[config.mk]
export PLATFORM = asap7
export DESIGN_NAME = ifetch_buf_flat
export DESIGN_NICKNAME = d
export VERILOG_FILES = /design/src/rtl/ifetch_buf_if.sv /design/src/rtl/ifetch_buf.sv /design/src/flat_wrapper.sv
export SDC_FILE = /design/constraint.sdc
export NUM_CORES = 1
export LEC_CHECK = 0
export ABC_AREA = 1
export BUFFER_PORTS_ARGS = -buffer_cell BUFx4_ASAP7_75t_R
export CORE_ASPECT_RATIO = 1.5
export CORE_MARGIN = 1
export CORE_UTILIZATION = 60
export CORNER = BC
export DETAILED_ROUTE_END_ITERATION = 6
export PLACE_DENSITY = 0.86
export REMOVE_ABC_BUFFERS = 1
export SYNTH_ARGS = -nofsm -noshare
export SYNTH_HDL_FRONTEND = slang
export SYNTH_SLANG_ARGS = --single-unit
[constraint.sdc]
# times in ps, capacitances in fF
create_clock -name clk -period 758 [get_ports clk]
set_clock_uncertainty 20 [all_clocks]
set_input_delay 75.8 -clock clk [delete_from_list [all_inputs] [get_ports clk]]
set_output_delay 75.8 -clock clk [all_outputs]
set_load 2 [all_outputs]
[src/rtl/ifetch_buf_if.sv]
// Fetch-stage bus bundle: redirect from execute, imem req/ack, and the
// instruction valid/ready stream. master = fetch unit, slave = environment.
interface ifetch_buf_if #(
    parameter int AW = 8
);
    logic          redirect;
    logic [31:0]   redirect_pc;
    logic          imem_req;
    logic [AW-1:0] imem_addr;
    logic          imem_ack;
    logic [31:0]   imem_rdata;
    logic          ins_valid;
    logic [31:0]   ins;
    logic [31:0]   ins_pc;
    logic          ins_ready;

    modport master (
        input  redirect, redirect_pc, imem_ack, imem_rdata, ins_ready,
        output imem_req, imem_addr, ins_valid, ins, ins_pc
    );
    modport slave (
        output redirect, redirect_pc, imem_ack, imem_rdata, ins_ready,
        input  imem_req, imem_addr, ins_valid, ins, ins_pc
    );
endinterface

[src/rtl/ifetch_buf.sv]
// Instruction prefetch buffer: sequential fetch with req/ack to imem,
// PC-tagged FIFO towards execute, flush and stale-response discard on redirect.
module ifetch_buf #(
    parameter int          DEPTH    = 4,
    parameter int          AW       = 8,
    parameter logic [31:0] RESET_PC = 32'h0000_0000
) (
    input  logic         clk,
    input  logic         rstd,
    ifetch_buf_if.master bus
);
    localparam int PW = $clog2(DEPTH);
    localparam int CW = PW + 1;

    typedef enum logic [1:0] {IDLE, REQ, DISCARD} state_t;
    typedef struct packed {
        logic [31:0] pc;
        logic [31:0] word;
    } entry_t;

    state_t        state_q;
    logic [31:0]   fpc_q;
    logic          req_q;
    logic [AW-1:0] addr_q;
    logic [CW-1:0] count_q, count_d;
    logic [PW-1:0] rd_ptr_q, wr_ptr_q;
    entry_t        mem_q [DEPTH];

    logic ack, push, pop;

    always_comb begin
        ack     = req_q & bus.imem_ack;
        push    = ack & (state_q == REQ) & ~bus.redirect;
        pop     = (count_q != '0) & bus.ins_ready & ~bus.redirect;
        count_d = count_q + CW'(push) - CW'(pop);
    end

    always_ff @(posedge clk or negedge rstd) begin
        if (!rstd) begin
            state_q  <= IDLE;
            fpc_q    <= RESET_PC;
            req_q    <= 1'b0;
            addr_q   <= RESET_PC[AW-1:0];
            count_q  <= '0;
            rd_ptr_q <= '0;
            wr_ptr_q <= '0;
            for (int i = 0; i < DEPTH; i++) mem_q[i] <= '0;
        end else if (bus.redirect) begin
            count_q  <= '0;
            rd_ptr_q <= '0;
            wr_ptr_q <= '0;
            fpc_q    <= bus.redirect_pc;
            // an unacked request must still complete, so its answer is dropped in DISCARD
            case (state_q)
                REQ, DISCARD: begin
                    if (ack) begin
                        req_q   <= 1'b0;
                        state_q <= IDLE;
                    end else begin
                        state_q <= DISCARD;
                    end
                end
                default: state_q <= IDLE;
            endcase
        end else begin
            count_q <= count_d;
            if (push) begin
                mem_q[wr_ptr_q] <= '{pc: fpc_q, word: bus.imem_rdata};
                wr_ptr_q        <= wr_ptr_q + PW'(1);
            end
            if (pop) rd_ptr_q <= rd_ptr_q + PW'(1);
            case (state_q)
                IDLE: begin
                    if (count_q < CW'(DEPTH)) begin
                        req_q   <= 1'b1;
                        addr_q  <= fpc_q[AW-1:0];
                        state_q <= REQ;
                    end
                end
                REQ: begin
                    if (ack) begin
                        fpc_q <= fpc_q + 32'd1;
                        // reserve a slot before issuing so no response can overflow
                        if (count_d < CW'(DEPTH)) begin
                            addr_q <= fpc_q[AW-1:0] + AW'(1);
                        end else begin
                            req_q   <= 1'b0;
                            state_q <= IDLE;
                        end
                    end
                end
                DISCARD: begin
                    if (ack) begin
                        req_q   <= 1'b0;
                        state_q <= IDLE;
                    end
                end
                default: state_q <= IDLE;
            endcase
        end
    end

    assign bus.imem_req  = req_q;
    assign bus.imem_addr = addr_q;
    assign bus.ins_valid = (count_q != '0);
    assign bus.ins       = mem_q[rd_ptr_q].word;
    assign bus.ins_pc    = mem_q[rd_ptr_q].pc;
endmodule

[src/flat_wrapper.sv]
// flat-port wrapper written by rule: the top's interface ports become plain ports
module ifetch_buf_flat 
#(
    parameter int          DEPTH    = 4,
    parameter int          AW       = 8,
    parameter logic [31:0] RESET_PC = 32'h0000_0000
)
  (clk, rstd, bus_redirect, bus_redirect_pc, bus_imem_ack, bus_imem_rdata, bus_ins_ready, bus_imem_req, bus_imem_addr, bus_ins_valid, bus_ins, bus_ins_pc);
  ifetch_buf_if #(.AW(AW)) bus_i ();
  input  logic clk;
  input  logic rstd;
  input wire logic [$bits(bus_i.redirect)-1:0] bus_redirect;
  input wire logic [$bits(bus_i.redirect_pc)-1:0] bus_redirect_pc;
  input wire logic [$bits(bus_i.imem_ack)-1:0] bus_imem_ack;
  input wire logic [$bits(bus_i.imem_rdata)-1:0] bus_imem_rdata;
  input wire logic [$bits(bus_i.ins_ready)-1:0] bus_ins_ready;
  output wire logic [$bits(bus_i.imem_req)-1:0] bus_imem_req;
  output wire logic [$bits(bus_i.imem_addr)-1:0] bus_imem_addr;
  output wire logic [$bits(bus_i.ins_valid)-1:0] bus_ins_valid;
  output wire logic [$bits(bus_i.ins)-1:0] bus_ins;
  output wire logic [$bits(bus_i.ins_pc)-1:0] bus_ins_pc;
  assign bus_i.redirect = bus_redirect;
  assign bus_i.redirect_pc = bus_redirect_pc;
  assign bus_i.imem_ack = bus_imem_ack;
  assign bus_i.imem_rdata = bus_imem_rdata;
  assign bus_i.ins_ready = bus_ins_ready;
  assign bus_imem_req = bus_i.imem_req;
  assign bus_imem_addr = bus_i.imem_addr;
  assign bus_ins_valid = bus_i.ins_valid;
  assign bus_ins = bus_i.ins;
  assign bus_ins_pc = bus_i.ins_pc;
  ifetch_buf #(.DEPTH(DEPTH), .AW(AW), .RESET_PC(RESET_PC)) u_core (.clk(clk), .rstd(rstd), .bus(bus_i));
endmodule
==> flow_summary.toml, run 1 <==
[pwr]
seq_power_share_pct = 37.7
share_comb_of_total_power_pct = 44.4
vdd_ir_drop_max_v = 0.00509
p_int_mw = 1.60
power_leakage_nw = 143
tot_pwr_mw = 2.40
switching_power_as_a_share_of_total_power_pct = 33.3
total_switching_power_mw = 0.798
pwr_density_cell_nw_per_um2 = 9150
power.clock.fraction_pct = 18.0

[sta]
holdWs_ps = 2.96
rsz0062_at_grt = "no"
final_worst_path_setup_slack_ps = 310
post-route-period-util_pct = 59.1
final_period_minus_worst_setup_slack_ps = 448
timing_max_transition_violations_final = 0
timing.final.hold_violations = 0
max_freq_mhz = 2230
report.final.setup_viol = 0
relSlewSlack_pct = 3.69
setup_tns_ps = 0
worst-slew-pin-transition_ps = 308

[worst_setup_path]
crit_path_max_fanout = 25
timing.reg2reg.setup_slack_ps = 310
capture_point_of_the_worst_reg_to_reg_path = "u_core.bus.imem_addr[7]"
setup.worst_path.end_class = "register"
worst_r2r_path_depth = 13
rr_startpoint = "u_core.state_q[1]"
worst_setup_path_start_kind = "register"
worst-endpoint-arrival_ps = 480
setup.worst_path.class = "register to register"
critPathRequiredTime_ps = 790

[floorplan]
std_cell_rows = 88
fp.dieW_um = 18.0
fp.dieArea_um2 = 468
ioPinCount = 143
chipHeight_um = 26.0
start_util_pct = 60.9
core-area_um2 = 378

[route]
drt_drc_violations_left = 0
wl_um = 4530
total_iterations_of_the_first_detailed_routing_run = 4
drtAntennaViolNets = 0
vias_per_cell = 7.34
wl_per_cell_um = 2.16
dr_total_vias = 15351
drt-initial-drc-count = 345

[synthesis]
synth_sequential_area_ratio_pct = 50.3
yosys_warnings = 1
ys.flop_type = "DFFASRHQNx1"
synth.lib_cells_used.distinct = 38
synth_area_um2 = 230
synthesized_area_per_cell_um2 = 0.149
netlist_instances = 1544
synthArstFlopShare_pct = 100
synth.ff_latch_count = 306

[finish]
n_fill_cell = 1881
final_util_pct = 69.2
layout-drive-gt1-share_pct = 26.0
syn2layout_area_growth_pct = 13.6
layout.cells.most_common = "NAND2x1"
post_route_cell_area_um2 = 262
commonest_cells_after_routing_fill_and_taps_aside = "NAND2x1 (336), DFFASRHQNx1 (306), TIEHIx1 (306)"
fin_cells = 2092
n_antenna_cell = 0
finish.net_count = 1979

[worst_hold_path]
holdCritPathClass = "input port to async pin"

[clock_tree]
h-tree-depth = 1
cts-root-buf = "BUFx8"
cts-hold-fix-buffers = 0
post_cts_resized = 0
clkSinkCount = 306
path_clk_slew_ps = 16
tritoncts = "done"
clk_latency_ps = 66
post_cts.repair.setup_buffers = 0
numCtsBuffers = 16
max-clock-path-buffers = 3

[outcome]
run_status = "completed"

[run]
maxCapViolCount = 0

[place]
placed_area_um2 = 256
pre_cts_slack_ps = 269
placed_instances = 2067
dp_wirelength_um = 2730
placement.io_buffers = 142
finalWeightedCongestion = 0.546

[global_route]
grt_use_total_pct = 11.6
grt_remaining_overflow = 0
grt_start_max_net_pins = 175
grt_pass1_vias = 14478
global_route_wire_length_before_repair_um = 7290
[synth_stat cells, types with 2 or more instances]
| master | instances | area [um2] |
|---|---|---|
| INVx2 | 2 | 0.117 |
| NAND2x1 | 339 | 29.7 |
| DFFASRHQNx1 | 306 | 116 |
| OAI21x1 | 16 | 1.87 |
| AND4x1 | 4 | 0.408 |
| AOI22x1 | 11 | 1.60 |
| AO21x1 | 293 | 25.6 |
| BUFx3 | 23 | 2.01 |
| NAND2x2 | 3 | 0.437 |
| AOI21x1 | 5 | 0.583 |
| BUFx6f | 12 | 1.75 |
| AND3x1 | 15 | 1.31 |
| OR4x1 | 3 | 0.306 |
| AO22x1 | 18 | 2.36 |
| AO32x1 | 3 | 0.350 |
| AND2x2 | 15 | 1.31 |
| NOR2x2 | 6 | 0.875 |
| OA21x2 | 260 | 26.5 |
| NOR2x1 | 31 | 2.71 |
| XOR2x2 | 22 | 3.53 |
| BUFx4f | 3 | 0.350 |
| BUFx2 | 74 | 5.39 |
| INVx1 | 61 | 2.67 |
| AO221x1 | 4 | 0.583 |
| NAND3x1 | 2 | 0.321 |
[metal layers]
layer  routed length [um]  share of wire (%)  up-vias  track usage, %
M5                     82                1.8        0            1.73
M1                      -                  -     5580               -
M7                      0                  0        -               0
M3                   2380                 53     1025            25.3
M4                    532                 12       98            2.38
M2                   1530                 34     8648            27.3
M6                      0                  0        0               0
[cell type report]
class | instances | area [um2] | area share (%)
multi-input cells | 1061 | 102 | 39.1
clock buffers | 22 | 6.07 | 2.32
tie cells | 306 | 13.4 | 5.11
repair buffers | 154 | 15.9 | 6.06
clock inverters | 3 | 0.219 | 0.0835
flip-flops and latches | 306 | 116 | 44.3
well taps | 176 | 5.13 | 1.96
inverters | 64 | 2.90 | 1.11
[critical path, cell delays in order, from the launching register on]
cell         delay [ps]
DFFASRHQNx1          51
INVx1                18
NOR2x2               29
AND3x1               23
BUFx3                33
INVx1                56
OR2x2                30
FAx1                 20
XOR2x2               36
AOI21x1              10
NOR2x1               38
INVx1                27
AOI211x1             15
AO21x1               14
[kinds of logic (layout without fill, tap and decap cells)]
group,count (synthesis),in the layout,synth area share [%]
flops,306,306,50.3
buf+inv,176,243,5.36
other cells,1,306,0.0190
xor+xnor,23,23,1.60
fa+ha+maj,1,1,0.0886
simple gates,423,423,16.5
compound gates,614,614,26.1
[worst max path at each step]
stage                                   from                      end  slack (ps)
after floorplan           u_core.rd_ptr_q[0]              bus_ins[31]         -60
after global placement          bus_redirect  u_core.bus.imem_addr[7]         273
after detailed placement        bus_redirect  u_core.bus.imem_addr[7]         269
after CTS                  u_core.state_q[1]  u_core.bus.imem_addr[7]         317
after global routing       u_core.state_q[1]  u_core.bus.imem_addr[7]         293
final                      u_core.state_q[1]  u_core.bus.imem_addr[7]         310
[flip-flops by register name, summed over array words and instances, names as in the netlist]
register and count:
u_core.rd_ptr_q 2, u_core.fpc_q 32, u_core.bus.imem_req 1, u_core.bus.imem_addr 8, u_core.wr_ptr_q 2, u_core.mem_q 256, u_core.count_q 3, u_core.state_q 2
[power by group through the flow]
stage | Sequential, mW | Combinational, mW | Clock [mW]
6_report | 0.902 | 1.06 | 0.431
5_1_grt | 0.910 | 1.11 | 0.449
4_1_cts | 0.902 | 1.07 | 0.433
3_5_place_dp | 0.915 | 1.06 | 0
3_3_place_gp | 0.911 | 1.05 | 0
2_1_floorplan | 0.924 | 0.779 | 0
(Power assumes the default switching activity.)
==> inputs of run 2 (changes only) <==
- CORE_UTILIZATION: 60 -> 55
- PLACE_DENSITY: 0.86 -> 0.83
- clock period: 758 -> 392 ps (I/O delays scaled with it)
==> run 2 against run 1 <==
Effect of this change: the run now ends with negative hold slack unresolved; sequential cell count unchanged; largest power group unchanged; design area increased by 6.9%; highest routed layer unchanged; sequential power increased by 93%; count of clock-buffer cells in the layout unchanged.
==> flow_summary.toml, run 2 (same netlist as run 1, synthesis figures left out) <==
[finish]
commonest_cells_after_routing_fill_and_taps_aside = "NAND2x1 (336), DFFASRHQNx1 (306), TIEHIx1 (306)"
post_route_cell_area_um2 = 280
top_register = "u_core.mem_q"
layout-drive-gt1-share_pct = 34.0
largest_register_ff_count = 256
n_fill_cell = 2074
ff_latch_area_um2 = 116
finish.net_count = 2206
syn2layout_area_growth_pct = 21.4
multi_input_comb_area_um2 = 102
n_antenna_cell = 0
final_util_pct = 67.5
layout.cells.most_common = "NAND2x1"

[route]
total_iterations_of_the_first_detailed_routing_run = 3
dr_total_vias = 16541
wl_per_cell_um = 2.08
drtAntennaViolNets = 0
drt_drc_violations_left = 0
drt-initial-drc-count = 451
wl_um = 4840
vias_per_cell = 7.10

[place]
finalWeightedCongestion = 0.566
placement.io_buffers = 142
pre_cts_slack_ps = 47.0
placed_area_um2 = 258
dp_wirelength_um = 3020

[sta]
final_worst_path_setup_slack_ps = 5.30
timing.final.hold_violations = 5
setup_tns_ps = 0
holdWs_ps = -0.870
timing_max_transition_violations_final = 0
worst-slew-pin-transition_ps = 264
max_freq_mhz = 2590
rsz0062_at_grt = "no"
post-route-period-util_pct = 98.6
report.final.setup_viol = 0
relSlewSlack_pct = 17.6
final_period_minus_worst_setup_slack_ps = 387

[clock_tree]
max-clock-path-buffers = 3
h-tree-depth = 1
cts-root-buf = "BUFx8"
cts-hold-fix-buffers = 205
path_clk_slew_ps = 21
clk_latency_ps = 68
numCtsBuffers = 16
clkSinkCount = 306
post_cts.repair.setup_buffers = 0
tritoncts = "done"

[worst_setup_path]
crit_chain = "BUFx6f -> AO21x1 -> AO21x1 -> NAND2x1 -> BUFx4"
setup.worst_path.class = "register to output pin"
crit_path_max_fanout = 128
setup.worst_path.end_class = "output pin"
cp_num_buf_inv = 2
cp-startpoint = "u_core.rd_ptr_q[0]"
timing.critical_path.slowest_cell_delay_ps = 52
critical_path.top_delay_family = "compound AO/OA/AOI/OAI gates"
worst-endpoint-arrival_ps = 328
cp_common_cell = "AO21x1"
crit_path_top_delay_cell = "DFFASRHQNx1"
critPathRequiredTime_ps = 333
rr_startpoint = "u_core.count_q[2]"
worst_setup_path_start_kind = "register"

[global_route]
grt_use_total_pct = 11.6
global_route_wire_length_before_repair_um = 7840
grt_remaining_overflow = 0
grt_start_max_net_pins = 129
grt_pass1_vias = 15527

[pwr]
vdd_ir_drop_max_v = 0.0122
pwr_density_cell_nw_per_um2 = 16900
tot_pwr_mw = 4.73
power_leakage_nw = 157

[floorplan]
fp.dieArea_um2 = 507
std_cell_rows = 92
start_util_pct = 55.6
chipHeight_um = 27.1
core-area_um2 = 414
ioPinCount = 143
fp.dieW_um = 18.7

[run]
maxCapViolCount = 0

[worst_hold_path]
holdCritPathClass = "input port to register"
min-delay-start = "bus_imem_rdata[1]"

[outcome]
failing_checks = "negative hold slack"
run_status = "complete, but fails checks"
==> run 2: cell types whose count changed in the layout (fill, tap and decap cells not counted), sizes merged <==
cell and delta:
INV +3, BUF +227
==> run 2: power by group <==
group,switching (mW),total [mW],leakage (nW),internal (mW)
Sequential,0.225,1.74,38.4,1.52
Clock,0.413,0.839,6.19,0.426
Combinational,0.960,2.15,113,1.19
==> run 2: path summary, 6_finish.rpt <==
check,to,slack [ps],cells after the start
min in group asynchronous,u_core.mem_q[180],4,5
worst max-delay path,bus_ins[27],5,5
worst min register to register,u_core.bus.imem_addr[5],25,1
max in group asynchronous,u_core.mem_q[86],277,5
worst max register to register,u_core.bus.imem_addr[7],37,12
worst min-delay path,u_core.mem_q[65],-0.9,4
==> run 2: metal layers <==
| layer | part of all wire [%] | up-vias | track usage, % | routed length (um) |
|---|---|---|---|---|
| M1 | - | 6037 | - | - |
| M2 | 34 | 9300 | 27.8 | 1670 |
| M3 | 53 | 1116 | 25.4 | 2580 |
| M4 | 10 | 88 | 1.54 | 508 |
| M5 | 1.9 | 0 | 1.84 | 91 |
| M6 | 0 | 0 | 0 | 0 |
| M7 | 0 | - | 0 | 0 |
==> run 2: metrics by stage <==
stage               instances  hold WS (ps)
finish                   2330        -0.870
global route             2330         0.328
CTS                      2326        0.0614
detailed placement       2093          22.2
global placement         2093          21.6
floorplan                1737          2.30
==> run 2: cell type report <==
class / instances / area share, %
tie cells: 306 / 4.78
clock buffers: 22 / 2.09
well taps: 184 / 1.92
inverters: 64 / 1.04
multi-input cells: 1061 / 36.5
repair buffers: 381 / 12.0
flip-flops and latches: 306 / 41.4
clock inverters: 6 / 0.203
==> run 2: worst min-delay path: cells and delay by family <==
kind / cells / cell delay (ps)
AOI/OAI and AO/OA: 1 / 17
buffers and inverters: 3 / 44
==> inputs of run 3 (changes only) <==
- RECOVER_POWER: unset -> 100
==> run 3 against run 2 <==
Effect of this change: final cell count unchanged; the flow finishes with violations (negative hold slack, max-slew violations); sequential power about the same; first-iteration DRC count decreased by 5.3%; via count decreased by 0.15%.
==> flow_summary.toml, run 3 (same netlist as run 1, synthesis figures left out) <==
[place]
placement.io_buffers = 142
finalWeightedCongestion = 0.566
dp_wirelength_um = 3020
placed_instances = 2093
pre_cts_slack_ps = 47.0

[finish]
commonest_cells_after_routing_fill_and_taps_aside = "NAND2x1 (339), DFFASRHQNx1 (306), TIEHIx1 (306)"
finish.net_count = 2206
multi_input_comb_area_um2 = 102
syn2layout_area_growth_pct = 21.0
top_register = "u_core.mem_q"
layout-drive-gt1-share_pct = 33.7
fin_cells = 2330
ff_latch_area_um2 = 116
n_fill_cell = 2092
largest_register_ff_count = 256
n_antenna_cell = 0
layout.cells.most_common = "NAND2x1"

[run]
maxCapViolCount = 0

[clock_tree]
tritoncts = "done"
clk_latency_ps = 69
h-tree-depth = 1
max-clock-path-buffers = 3
cts-root-buf = "BUFx8"
clkSinkCount = 306
path_clk_slew_ps = 21
numCtsBuffers = 16

[global_route]
grt_use_total_pct = 11.6
global_route_wire_length_before_repair_um = 7840
grt_remaining_overflow = 0
busiest_layer = "M2"
gr-usage-m4_pct = 1.54
grt_pass1_vias = 15527
gr-usage-m2_pct = 27.8
global_route.usage.m3_pct = 25.4
grt_start_max_net_pins = 129

[route]
wl_per_cell_um = 2.08
drtAntennaViolNets = 0
vias_per_cell = 7.09
dr_total_vias = 16517
wl_um = 4850
wire_length_on_m4_um = 505
m3WireLength_um = 2590
wirelength_m2_um = 1670
drt_drc_violations_left = 0
total_iterations_of_the_first_detailed_routing_run = 4
drt-initial-drc-count = 427

[pwr]
pwr_density_cell_nw_per_um2 = 17000
vdd_ir_drop_max_v = 0.0122
power_leakage_nw = 155

[sta]
setup_tns_ps = 0
timing_max_transition_violations_final = 60
max_freq_mhz = 2710
rsz0062_at_grt = "no"
report.final.setup_viol = 0
final_worst_path_setup_slack_ps = 22.7
holdWs_ps = -0.859
post-route-period-util_pct = 94.2
final_period_minus_worst_setup_slack_ps = 369
worst-slew-pin-transition_ps = 352
relSlewSlack_pct = -10.1
timing.final.hold_violations = 5

[worst_setup_path]
critPathRequiredTime_ps = 333
setup.worst_path.class = "register to output pin"
worst_setup_path_start_kind = "register"
setup.worst_path.end_class = "output pin"
crit_path_max_fanout = 128
worst-endpoint-arrival_ps = 310

[outcome]
run_status = "complete, but fails checks"
failing_checks = "negative hold slack, max-slew violations"

[floorplan]
fp.dieArea_um2 = 507
chipHeight_um = 27.1
std_cell_rows = 92
core-area_um2 = 414
ioPinCount = 143
fp.dieW_um = 18.7
start_util_pct = 55.6

[worst_hold_path]
holdCritPathClass = "input port to register"
==> run 3: repair_timing <==
item | 4_1_cts | 5_1_grt
hold endpoints to repair | 268 | 8
setup buffers | 0 | 0
hold buffers | 205 | 4
==> run 3: cell type report <==
| type | count | share of cell area, % |
|---|---|---|
| Tie cell | 306 | 4.80 |
| Timing Repair Buffer | 381 | 11.7 |
| Multi-Input combinational cell | 1061 | 36.6 |
| Tap cell | 184 | 1.92 |
| Sequential cell | 306 | 41.6 |
| Clock buffer | 22 | 2.10 |
| Clock inverter | 6 | 0.204 |
| Inverter | 64 | 1.04 |
==> run 3: metal layers <==
metal / vias up / share of wire [%]
M4: 86 / 10
M1: 6037 / -
M3: 1096 / 53
M7: - / 0
M6: 0 / 0
M2: 9298 / 34
M5: 0 / 1.9
==> run 3: power breakdown <==
part / total, mW / switching, mW / internal, mW
clock network: 0.839 / 0.413 / 0.426
logic: 2.14 / 0.958 / 1.18
registers: 1.74 / 0.225 / 1.52
==> run 3: critical path, stage by stage, from the launching register on <==
cell and delay (ps):
DFFASRHQNx1 52, BUFx6f 39, AO21x1 43, AO21x1 18, NAND2x1 10, BUFx4 19
==> run 3: final timing paths <==
check	start	depth (start not counted)	end	slack, ps
max in group asynchronous	rstd	5	u_core.mem_q[86]	200
min in group asynchronous	rstd	5	u_core.mem_q[156]	20
worst max register to register	u_core.state_q[1]	9	u_core.mem_q[20]	29
worst max-delay path	u_core.rd_ptr_q[0]	5	bus_ins[27]	23
worst min register to register	u_core.bus.imem_addr[5]	1	u_core.bus.imem_addr[5]	25
worst min-delay path	bus_imem_rdata[9]	4	u_core.mem_q[9]	-0.9
==> run 3: metrics by stage <==
step,util (%),instance area [um2],power [mW]
4_1_cts,67.5,280,4.73
5_1_grt,67.3,279,4.87
6_report,67.3,279,4.73
3_5_place_dp,62.3,258,3.83
3_3_place_gp,62.3,258,3.81
2_1_floorplan,-,234,3.29
